## config.mk

```make
export PLATFORM = ihp-sg13g2
export DESIGN_NAME = mem_port_arbiter
export DESIGN_NICKNAME = d
export VERILOG_FILES = /design/src/rtl/mem_port_arbiter.sv
export SDC_FILE = /design/constraint.sdc
export NUM_CORES = 1
export LEC_CHECK = 0
export BUFFER_PORTS_ARGS = -buffer_cell sg13g2_buf_2
export CORE_AREA = 18 18 104 107
export DETAILED_ROUTE_END_ITERATION = 12
export DIE_AREA = 0 0 122 125
export HOLD_SLACK_MARGIN = 0.03
export MAX_ROUTING_LAYER = Metal4
export PLACE_DENSITY = 0.82
export SYNTH_ARGS = -nofsm -noshare
export SYNTH_HDL_FRONTEND = slang
export SYNTH_SLANG_ARGS = --single-unit
```

## constraint.sdc

```tcl
create_clock -name clk_i -period 0.94 [get_ports clk_i]
set_clock_uncertainty 0.2 [all_clocks]
set_input_delay 0.094 -clock clk_i [delete_from_list [all_inputs] [get_ports clk_i]]
set_output_delay 0.094 -clock clk_i [all_outputs]
set_load 0.03 [all_outputs]
```

## src/rtl/mem_port_arbiter.sv

```systemverilog
// Purpose: shares one 32-bit memory master port between fetch (s0) and data (s1) requesters.
// Latency: 1 cycle to arbitrate, then BUSY until m_ack_i; a 1-cycle IDLE bubble separates transactions.
// Backpressure: requesters hold valid until their ack; the memory stalls the owner by withholding m_ack_i.
// Optional: define ARB_TIMEOUT_EN to abort a BUSY cycle after TIMEOUT_CYCLES without m_ack_i.
module mem_port_arbiter #(
  parameter bit          ARB_RR         = 1'b0,
  parameter int unsigned TIMEOUT_CYCLES = 255
) (
  input  logic        clk_i,
  input  logic        rst_ni,
  input  logic [31:0] s0_adr_i,
  input  logic        s0_valid_i,
  output logic [31:0] s0_dat_o,
  output logic        s0_ack_o,
  output logic        s0_err_o,
  input  logic [31:0] s1_adr_i,
  input  logic [31:0] s1_dat_i,
  input  logic        s1_we_i,
  input  logic [3:0]  s1_sel_i,
  input  logic        s1_valid_i,
  output logic [31:0] s1_dat_o,
  output logic        s1_ack_o,
  output logic        s1_err_o,
  output logic [31:0] m_adr_o,
  output logic [31:0] m_dat_o,
  output logic        m_we_o,
  output logic [3:0]  m_sel_o,
  output logic        m_valid_o,
  input  logic [31:0] m_dat_i,
  input  logic        m_ack_i
);

  typedef enum logic {
    ST_IDLE = 1'b0,
    ST_BUSY = 1'b1
  } state_e;

  // Request fields presented towards memory by one requester.
  typedef struct packed {
    logic [31:0] adr;
    logic [31:0] dat;
    logic        we;
    logic [3:0]  sel;
  } req_t;

  state_e state_q, state_d;
  logic   owner_q, owner_d;   // 0 = s0 fetch, 1 = s1 data
  logic   last_q, last_d;     // requester served most recently
  logic   grant;
  logic   busy;
  logic   done;
  logic   to_hit;
  req_t   s0_req, s1_req, own_req;

  assign busy = (state_q == ST_BUSY);

  // Fetch is always a full-word read; it has no write data.
  assign s0_req = '{adr: s0_adr_i, dat: 32'h0, we: 1'b0, sel: 4'hF};
  assign s1_req = '{adr: s1_adr_i, dat: s1_dat_i, we: s1_we_i, sel: s1_sel_i};

`ifdef ARB_TIMEOUT_EN
  logic [7:0] to_cnt_q;

  // Count BUSY cycles without an ack; held at zero while IDLE so every grant starts fresh.
  always_ff @(posedge clk_i or negedge rst_ni) begin
    if (!rst_ni) begin
      to_cnt_q <= 8'h00;
    end else if (!busy) begin
      to_cnt_q <= 8'h00;
    end else if (!m_ack_i) begin
      to_cnt_q <= to_cnt_q + 8'h01;
    end
  end

  // A real ack in the final cycle takes precedence over the abort.
  assign to_hit = busy && !m_ack_i && (to_cnt_q == 8'(TIMEOUT_CYCLES - 1));
`else
  logic unused_timeout;

  assign to_hit         = 1'b0;
  assign unused_timeout = ^TIMEOUT_CYCLES;
`endif

  assign done = busy && (m_ack_i || to_hit);

  // Pick the next owner: fixed priority favours s1, round-robin hands ties to whoever was not served last.
  always_comb begin
    grant = s1_valid_i;
    if (ARB_RR && s0_valid_i && s1_valid_i) begin
      grant = ~last_q;
    end
  end

  // State, owner and last-served registers.
  always_ff @(posedge clk_i or negedge rst_ni) begin
    if (!rst_ni) begin
      state_q <= ST_IDLE;
      owner_q <= 1'b0;
      last_q  <= 1'b0;
    end else begin
      state_q <= state_d;
      owner_q <= owner_d;
      last_q  <= last_d;
    end
  end

  // Next-state logic: grant from IDLE, release to IDLE on completion so the old owner's valid is never re-sampled in its ack cycle.
  always_comb begin
    state_d = state_q;
    owner_d = owner_q;
    last_d  = last_q;
    unique case (state_q)
      ST_IDLE: begin
        if (s0_valid_i || s1_valid_i) begin
          owner_d = grant;
          state_d = ST_BUSY;
        end
      end
      ST_BUSY: begin
        if (done) begin
          last_d  = owner_q;
          state_d = ST_IDLE;
        end
      end
      default: state_d = ST_IDLE;
    endcase
  end

  // Memory side: request qualified by state alone, fields muxed from the current owner.
  always_comb begin
    own_req   = owner_q ? s1_req : s0_req;
    m_valid_o = busy;
    m_adr_o   = own_req.adr;
    m_dat_o   = own_req.dat;
    m_we_o    = own_req.we;
    m_sel_o   = own_req.sel;
  end

  // Requester side: completion goes only to the owner; aborted reads return zero data.
  always_comb begin
    s0_ack_o = done && !owner_q;
    s1_ack_o = done && owner_q;
    s0_err_o = to_hit && !owner_q;
    s1_err_o = to_hit && owner_q;
    s0_dat_o = (to_hit && !owner_q) ? 32'h0 : m_dat_i;
    s1_dat_o = (to_hit && owner_q) ? 32'h0 : m_dat_i;
  end

endmodule

```

Word level (Yosys, flattened, before mapping)
Cells that the tools add are included.
{"block": "totals", "inputBits": 138, "register_bits": 2}
{"block": "op_classes", "bitwise_logic": 1, "n_mux": 4, "n_reduce_logical": 6}
{"operator": "2-to-1 mux 69 bit", "n": 1}
{"operator": "logical AND 1 bit", "n": 3}
{"operator": "2-to-1 mux 1 bit", "n": 2}
{"operator": "case mux 1 bit (2 select lines)", "n": 1}
{"operator": "AND reduction 2 bit", "n": 1}
{"operator": "zero test 1 bit", "n": 1}
{"operator": "logical OR 1 bit", "n": 1}
{"operator": "NOT 1 bit", "n": 1}

Logic depth before layout (Yosys ltp)
Gate-level depths: netlist of run 1.
{"block": "depth", "word_depth": 3, "ltp_mapped": 3}

Worst setup path before layout of run 1
OpenSTA, ideal clock, no wires.
{"block": "synth_timing", "kind": "flip-flop to output port", "from": "reg owner_q", "to": "out m_adr_o[10]", "t_required_ns": 0.646, "arrival_ns": 0.600, "path_buffers": 2, "path_stages_with_launch": 4, "setup_slack_ns": 0.046, "path_cell_list": "dfrbpq_1 > buf_16 > buf_16 > mux2_1"}
{"block": "synth_between", "elab_chain_cells": 1}
{"element": "start: declaration", "line": "47", "rtl": "logic owner_q, owner_d;"}
{"element": "start signal: assignment", "line": "102", "rtl": "owner_q <= owner_d;"}
{"element": "2-to-1 mux 69 bit", "line": "131", "rtl": "own_req = owner_q ? s1_req : s0_req;"}
{"element": "end: declaration", "line": "24", "rtl": "output logic [31:0] m_adr_o,"}
Every way passes these cells.

Worst setup path in the final report of run 1
{"block": "layout_timing", "from": "reg owner_q", "to": "out m_adr_o[2]"}
The elaborated chain is that of the path after synthesis.

==> results of run 1 <==
==> path summary, 6_finish.rpt <==
check,cells past startpoint,end,slack (ps),from
max in group asynchronous,2,m_valid_o,230,rst_ni
min in group asynchronous,2,owner_q,290,rst_ni
worst max register to register,4,owner_q,80,owner_q
worst min-delay path,1,m_valid_o,170,m_valid_o
worst max-delay path,4,m_adr_o[2],-160,owner_q
worst min register to register,1,m_valid_o,170,m_valid_o
==> what timing repair did <==
action,4_1_cts,5_1_grt
setup buffers,1,4
setup endpoints to repair,71,81
endpoints found under the hold margin,68,0
gates resized for setup,126,25
pin swaps,1,0
hold buffers,36,0
==> sequential cells by signal, summed over array words and instances, names as in the netlist <==
name / cells
m_valid_o: 1
owner_q: 1
==> cells in the final DEF, fill, tap and decap left out, drive strengths merged, types with 2 or more instances in the layout <==
cell type    netlist  routed
buf               74     200
tielo              1       2
dlygate4sd2        0       5
mux2              32      32
dfrbpq             2       2
nand2b             5       5
and2              33      33
dlygate4sd3        0      31
==> metal layers <==
metal,part of all wire [%],wire (µm),vias to the layer above,global-route usage [%]
Metal1,-,-,752,-
Metal2,60,7080,756,27.2
Metal3,38,4440,42,12.6
Metal4,1.6,193,0,0
Metal5,0,0,-,-
==> critical path, delay by kind of cell (launching register included) <==
kind	cells	cell delay, ps
buffers and inverters	3	280
flip-flops	1	200
multiplexers	1	170
==> power by group <==
| group | switching [mW] | internal [mW] | total, mW |
|---|---|---|---|
| registers | 0.0113 | 0.131 | 0.142 |
| clock network | 0.0340 | 0.115 | 0.150 |
| logic | 1.06 | 1.35 | 2.41 |
| total | 1.11 | 1.60 | 2.71 |
==> cell type report <==
| cell class | instances | area (µm²) | share of cell area (%) |
|---|---|---|---|
| Timing Repair Buffer | 233 | 3390 | 74.2 |
| Multi-Input combinational cell | 77 | 1020 | 22.3 |
| Sequential cell | 2 | 99.8 | 2.19 |
| Clock buffer | 3 | 43.5 | 0.954 |
| Tie cell | 2 | 14.5 | 0.318 |
==> through the flow <==
stage | worst slack (ps) | cells
after global routing | -198 | 317
after floorplan | 46.3 | 155
after detailed placement | -94.2 | 273
after global placement | -84.3 | 273
final | -156 | 317
after CTS | -156 | 313
==> kinds of logic (layout without fill, tap and decap cells) <==
family	Yosys count	in the layout	synth area share [%]
muxes	32	32	31.5
DFF	2	2	5.28
other	1	2	0.391
buffers and inverters	74	236	40.7
AOI/OAI and AO/OA	2	2	1.17
and+or+nand+nor	43	43	21.0
==> impl_metrics.csv, run 1 <==
group,metric,value,unit
placed_design,gp_congestion,0.788,
power_and_ir_drop,ir_drop,2950,µV
final_layout,final_layout_size_suffix_gt1_share,66.6,%
final_layout,fill_cells,353,
setup_path,cp_slowest_cell,"dfrbpq_2",
timing,maxSlewViolCount,0,
global_routing,grt_pass1_wl,15400,µm
clock_network,cts_tree,"done",
power_and_ir_drop,power,2.71,mW
clock_network,path_clk_slew,20,ps
timing,rsz0062_at_grt,"true",
run_status,status,"finished with violations",
floorplanning,core,7430,µm²
floorplanning,nWellTaps,0,
detailed_routing,routed_via_density,4.89,
final_layout,fin_area,4570,µm²
synth,yosysWarnings,1,
power_and_ir_drop,powerDensity,593,nW/µm²
synth,synth_common_cells,"buf_1 (66), and2_1 (33), mux2_1 (30)",
setup_path,arrival,800,ps
clock_network,cts_root_buf,"buf_4",
timing,finalSetupViolations,71,
placed_design,dpl-instance-area,2900,µm²
timing,fin_setup_tns,-8150,ps
clock_network,ctsLongestPathBuffers,2,
floorplanning,ios,276,
global_routing,overflow,0,
global_routing,antenna_found_initial,0,
worst_hold_path,worst_hold_path_type,"register to register",
timing,whs,166,ps
timing,finalWorstPathRequiredPeriod,1100,ps
detailed_routing,drt_iter0_drc,65,
floorplanning,die_w,122,µm
synth,ys_top_cells_by_area,"mux2_1 (29%), buf_1 (26%), and2_1 (16%)",
setup_path,path_class,"register to output pin",
power_and_ir_drop,p_leak,256,nW
synth,yosysSeqAreaShare,5.28,%
run_status,violations,"setup timing",
global_routing,grt_pass1_vias,1625,
placed_design,io_buffers,177,
placed_design,dp_hpwl,7850,µm
timing,fmax,0.912,GHz
global_routing,track_usage,13.2,%
timing,tightest_slew,297,ps
synth,yosys_most_used_dff,"dfrbpq_1",
synth,ys_ff_latch,2,
floorplanning,dieArea,15300,µm²
detailed_routing,antenna_left,0,
timing,hold_viol,0,
timing,worst_slack,-156,ps
detailed_routing,wl_per_cell,37.0,µm
timing,period_share,117,%
clock_network,cts_num_sinks,2,
clock_network,cts_buffers,3,
synth,avgSynthCellArea,12.1,µm²
floorplanning,rows,23,
setup_path,cp-end-kind,"output pin",
setup_path,max_stage_delay,200,ps
synth,yosysTopAreaCell,"mux2_1",
setup_path,critPathMaxFanout,8,
final_layout,finalNetCount,457,
timing,drv_fanout,0,
global_routing,grt_max_degree,9,
synth,syn_area,1860,µm²
clock_network,clkLatencyLatePin,150,ps
detailed_routing,dr.pass1.iters,4,
run,drv_cap,0,
timing,slew_headroom,88.1,%
clock_network,h-tree-depth,1,
final_layout,area_delta_synth_final,146,%
final_layout,num_antenna_cells,0,
setup_path,start_kind,"register",
setup_path,crit_path_cell_trace,"buf_8 -> buf_1 -> mux2_1 -> buf_4",
final_layout,fin_util,61.5,%
detailed_routing,drt_wl_total,11700,µm
synth,postSynthCellCount,154,
detailed_routing,drc,0,
synth,synth.most_common_cell,"buf_1",
synth,synth_top_area_share,29.3,%
floorplanning,start_util,25.0,%
synth,yosysUniqueCellTypes,16,
setup_path,required,650,ps
floorplanning,chipHeight,125,µm
detailed_routing,vias,1550,
Power figures use the tool's default switching activity.
==> run 2, diff against run 1 <==
--- a/config.mk
+++ b/config.mk
@@ -15,3 +15,4 @@
 export SYNTH_ARGS = -nofsm -noshare
 export SYNTH_HDL_FRONTEND = slang
 export SYNTH_SLANG_ARGS = --single-unit
+export TNS_END_PERCENT = 30
==> impl_metrics.csv, run 2 (synthesis results as in run 1) <==
group,metric,value,unit
worst_hold_path,hold_path_depth,1,
final_layout,final_layout_size_suffix_gt1_share,67.1,%
power_and_ir_drop,power,2.64,mW
timing,fmax,0.915,GHz
setup_path,path_class,"register to output pin",
clock_network,cts_num_sinks,2,
detailed_routing,drt_wl_total,11800,µm
placed_design,dp.cells,273,
floorplanning,dieArea,15300,µm²
setup_path,max_stage_delay,200,ps
placed_design,gp_congestion,0.788,
floorplanning,nWellTaps,0,
global_routing,grt_max_degree,9,
setup_path,crit_path_cell_trace,"buf_8 -> buf_1 -> mux2_1 -> buf_4",
floorplanning,chipHeight,125,µm
timing,finalSetupViolations,71,
run_status,violations,"setup timing",
timing,maxSlewViolCount,0,
detailed_routing,dr.pass1.iters,4,
setup_path,start_kind,"register",
clock_network,ctsLongestPathBuffers,2,
timing,finalWorstPathRequiredPeriod,1090,ps
final_layout,fill_cells,363,
setup_path,reg2reg_from,"owner_q",
timing,fin_setup_tns,-7910,ps
global_routing,grt_pass1_vias,1651,
floorplanning,rows,23,
timing,drv_fanout,0,
detailed_routing,metal4_length,179,µm
run_status,status,"finished with violations",
timing,slew_headroom,88.2,%
timing,period_share,116,%
run,drv_cap,0,
power_and_ir_drop,ir_drop,3260,µV
setup_path,required,650,ps
final_layout,finalNetCount,456,
clock_network,cts_tree,"done",
setup_path,worstReg2RegEnd,"owner_q",
worst_hold_path,worst_hold_path_type,"register to register",
clock_network,clkLatencyLatePin,150,ps
setup_path,arrival,800,ps
final_layout,fin_util,60.3,%
setup_path,path_delay_family,"buffers and inverters",
global_routing,overflow,0,
clock_network,cts_buffers,3,
floorplanning,die_w,122,µm
final_layout,final_common_cell,"buf_2",
timing,whs,166,ps
global_routing,grt_pass1_wl,15500,µm
clock_network,path_clk_slew,20,ps
final_layout,stdcell_count,316,
clock_network,h-tree-depth,1,
clock_network,cts_root_buf,"buf_4",
setup_path,r2r_setup_slack,80,ps
placed_design,pre_cts_slack,-94.2,ps
power_and_ir_drop,powerDensity,589,nW/µm²
floorplanning,core,7430,µm²
detailed_routing,wl_metal3,4500,µm
final_layout,num_antenna_cells,0,
setup_path,cp-end-kind,"output pin",
setup_path,rr_worst_depth,4,
detailed_routing,metal2_length,7110,µm
final_layout,fin_area,4480,µm²
setup_path,cp_slowest_cell,"dfrbpq_2",
global_routing,antenna_found_initial,0,
setup_path,critPathBufInv,3,
placed_design,io_buffers,177,
final_layout,final_cell_mix,"buf_2 (111), buf_8 (49), buf_4 (33), dlygate4sd3_1 (31), mux2_1 (30)",
timing,rsz0062_at_grt,"true",
placed_design,dpl-instance-area,2900,µm²
worst_hold_path,hold_path_end,"m_valid_o",
detailed_routing,antenna_left,0,
placed_design,dp_hpwl,7850,µm
timing,hold_viol,0,
final_layout,area_delta_synth_final,141,%
detailed_routing,vias,1548,
detailed_routing,routed_via_density,4.90,
floorplanning,ios,276,
floorplanning,start_util,25.0,%
detailed_routing,drc,0,
detailed_routing,drt_iter0_drc,66,
timing,tightest_slew,296,ps
worst_hold_path,worstHoldStart,"m_valid_o",
timing,worst_slack,-153,ps
setup_path,critPathMaxFanout,8,
global_routing,track_usage,13.3,%
detailed_routing,wl_per_cell,37.3,µm
power_and_ir_drop,p_leak,257,nW
[run 2: changes by cell type in the layout (fill, tap and decap cells not counted), sizes merged]
| cell | delta |
|---|---|
| buf | -1 |
[run 2: how the worst max path moves through the flow]
stage,from,endpoint,cells after the start
3_3_place_gp,owner_q,m_adr_o[11],4
2_1_floorplan,owner_q,m_adr_o[10],3
5_1_grt,owner_q,m_adr_o[1],4
6_report,owner_q,m_adr_o[2],4
4_1_cts,owner_q,m_adr_o[20],4
3_5_place_dp,owner_q,m_adr_o[24],4
[run 2: metal layers]
layer / share of wire, % / track usage [%] / vias up
Metal5: 0 / - / -
Metal4: 1.5 / 0 / 0
Metal3: 38 / 12.7 / 22
Metal2: 60 / 27.4 / 776
Metal1: - / - / 750
[run 2: repair_timing]
item / CTS / global route
setup buffers: 1 / 3
pin swaps: 0 / 1
gates resized for setup: 122 / 25
setup endpoints to repair: 71 / 81
hold buffers: 36 / 0
endpoints found under the hold margin: 68 / 0
[run 2: final cells by class]
class	count	area, µm²	share of cell area, %
clock buffer	3	43.5	0.972
multi-input combinational	77	1020	22.9
sequential	2	99.8	2.23
tie	2	14.5	0.324
timing repair buffer	232	3300	73.6
[run 2: worst reg2reg max path, delay by kind of cell, from the launching register on]
kind	cells	stage delay, ps
compound gates	1	100
buf+inv	3	250
flops	1	200
[run 2: report_power, final]
part	internal [mW]	switching, mW	total (mW)
combinational	1.29	1.06	2.35
clock	0.115	0.0340	0.149
sequential	0.131	0.0113	0.142
==> run 3, diff against run 2 <==
--- a/config.mk
+++ b/config.mk
@@ -5,7 +5,7 @@
 export SDC_FILE = /design/constraint.sdc
 export NUM_CORES = 1
 export LEC_CHECK = 0
-export BUFFER_PORTS_ARGS = -buffer_cell sg13g2_buf_2
+export BUFFER_PORTS_ARGS = -buffer_cell sg13g2_buf_4
 export CORE_AREA = 18 18 104 107
 export DETAILED_ROUTE_END_ITERATION = 12
 export DIE_AREA = 0 0 122 125
==> impl_metrics.csv, run 3 (synthesis results as in run 1) <==
group,metric,value,unit
floorplanning,die_w,122,µm
timing,finalSetupViolations,71,
power_and_ir_drop,p_clk_share,5.4,%
clock_network,cts_tree,"done",
clock_network,cts_buffers,3,
setup_path,cp-end-kind,"output pin",
detailed_routing,drc,0,
final_layout,fin_util,68.7,%
final_layout,final_common_cell,"buf_4",
detailed_routing,drt_wl_total,11300,µm
run_status,violations,"setup timing",
placed_design,dp_hpwl,8230,µm
power_and_ir_drop,ir_drop,4550,µV
placed_design,gp_congestion,0.767,
floorplanning,nWellTaps,0,
power_and_ir_drop,p_leak,233,nW
global_routing,grt_pass1_wl,15200,µm
floorplanning,core,7430,µm²
detailed_routing,vias,1451,
clock_network,path_clk_slew,20,ps
detailed_routing,metal4_length,8,µm
run_status,status,"finished with violations",
worst_hold_path,worst_hold_path_type,"register to register",
floorplanning,chipHeight,125,µm
setup_path,path_class,"register to output pin",
timing,rsz0062_at_grt,"true",
timing,hold_viol,0,
detailed_routing,drt_iter0_drc,59,
timing,drv_fanout,0,
final_layout,fin_area,5110,µm²
final_layout,area_delta_synth_final,175,%
power_and_ir_drop,p_seq_share,5.2,%
timing,whs,159,ps
detailed_routing,antenna_left,0,
setup_path,r2r_setup_slack,140,ps
final_layout,finalNetCount,454,
placed_design,dpl-instance-area,3910,µm²
clock_network,cts_root_buf,"buf_4",
detailed_routing,dr.pass1.iters,4,
final_layout,final_cell_mix,"buf_4 (141), buf_8 (46), dlygate4sd3_1 (33), mux2_1 (30), and2_1 (26)",
power_and_ir_drop,powerDensity,539,nW/µm²
run,drv_cap,0,
final_layout,register_area,99.8,µm²
timing,maxSlewViolCount,0,
setup_path,critPathMaxFanout,8,
timing,slew_headroom,88.1,%
floorplanning,dieArea,15300,µm²
global_routing,grt_pass1_vias,1616,
detailed_routing,routed_via_density,4.62,
setup_path,start_kind,"register",
timing,period_share,118,%
floorplanning,ios,276,
detailed_routing,metal2_length,6690,µm
floorplanning,rows,23,
clock_network,clkLatencyLatePin,150,ps
global_routing,grt_max_degree,9,
global_routing,antenna_found_initial,0,
clock_network,cts_num_sinks,2,
setup_path,arrival,810,ps
timing,tightest_slew,299,ps
power_and_ir_drop,p_sw_share,39.4,%
final_layout,num_antenna_cells,0,
global_routing,track_usage,13.1,%
final_layout,fill_cells,337,
placed_design,io_buffers,177,
clock_network,ctsLongestPathBuffers,2,
placed_design,pre_cts_slack,-139,ps
timing,worst_slack,-166,ps
setup_path,required,650,ps
power_and_ir_drop,internal_power,1.67,mW
final_layout,final_layout_size_suffix_gt1_share,65.0,%
timing,fin_setup_tns,-8260,ps
clock_network,h-tree-depth,1,
detailed_routing,wl_metal3,4650,µm
power_and_ir_drop,p_comb_share,89.4,%
floorplanning,start_util,25.0,%
timing,finalWorstPathRequiredPeriod,1110,ps
timing,fmax,0.905,GHz
detailed_routing,wl_per_cell,36.1,µm
final_layout,multiInputGateArea,1010,µm²
power_and_ir_drop,p_sw,1.08,mW
global_routing,overflow,0,
-- run 3: repair_timing --
action | in CTS | in global routing
setup endpoints to repair | 71 | 77
hold buffers | 36 | 0
endpoints found under the hold margin | 68 | 0
gates resized for setup | 52 | 17
setup buffers | 2 | 0
pin swaps | 1 | 1
-- run 3: worst max-delay path, stage by stage (launching register included) --
cell and delay (ps):
dfrbpq_2 200, buf_8 100, buf_8 80, buf_16 60, and3_1 120, buf_8 90
-- run 3: power by group through the flow --
stage | Combinational, mW | Clock, mW | Sequential, mW
2_1_floorplan | 1.22 | 0 | 0.143
3_3_place_gp | 1.78 | 0 | 0.140
3_5_place_dp | 1.79 | 0 | 0.141
4_1_cts | 2.36 | 0.151 | 0.143
5_1_grt | 2.55 | 0.162 | 0.144
6_report | 2.46 | 0.150 | 0.143
-- run 3: worst paths after layout --
check	end	from	depth (start not counted)
min in group asynchronous	owner_q	rst_ni	2
worst max-delay path	s1_ack_o	owner_q	5
worst min register to register	m_valid_o	m_valid_o	1
worst min-delay path	m_valid_o	m_valid_o	1
worst max register to register	owner_q	owner_q	3
max in group asynchronous	m_valid_o	rst_ni	2
-- run 3: final cells by class --
class | instances | share of cell area (%)
tie cells | 2 | 0.284
clock buffers | 3 | 0.853
repair buffers | 230 | 77.1
multi-input cells | 77 | 19.8
flip-flops and latches | 2 | 1.95
-- run 3: metal layers --
| metal | vias to the layer above | share of wire (%) | GRT usage [%] |
|---|---|---|---|
| Metal1 | 744 | - | - |
| Metal2 | 701 | 59 | 25.2 |
| Metal3 | 6 | 41 | 14.0 |
| Metal4 | 0 | 0.071 | 0 |
| Metal5 | - | 0 | - |
-- run 3: per-stage QoR --
stage	instances	total power, mW
finish	314	2.75
detailed placement	273	1.94
global route	314	2.86
global placement	272	1.92
floorplan	155	1.36
CTS	314	2.65
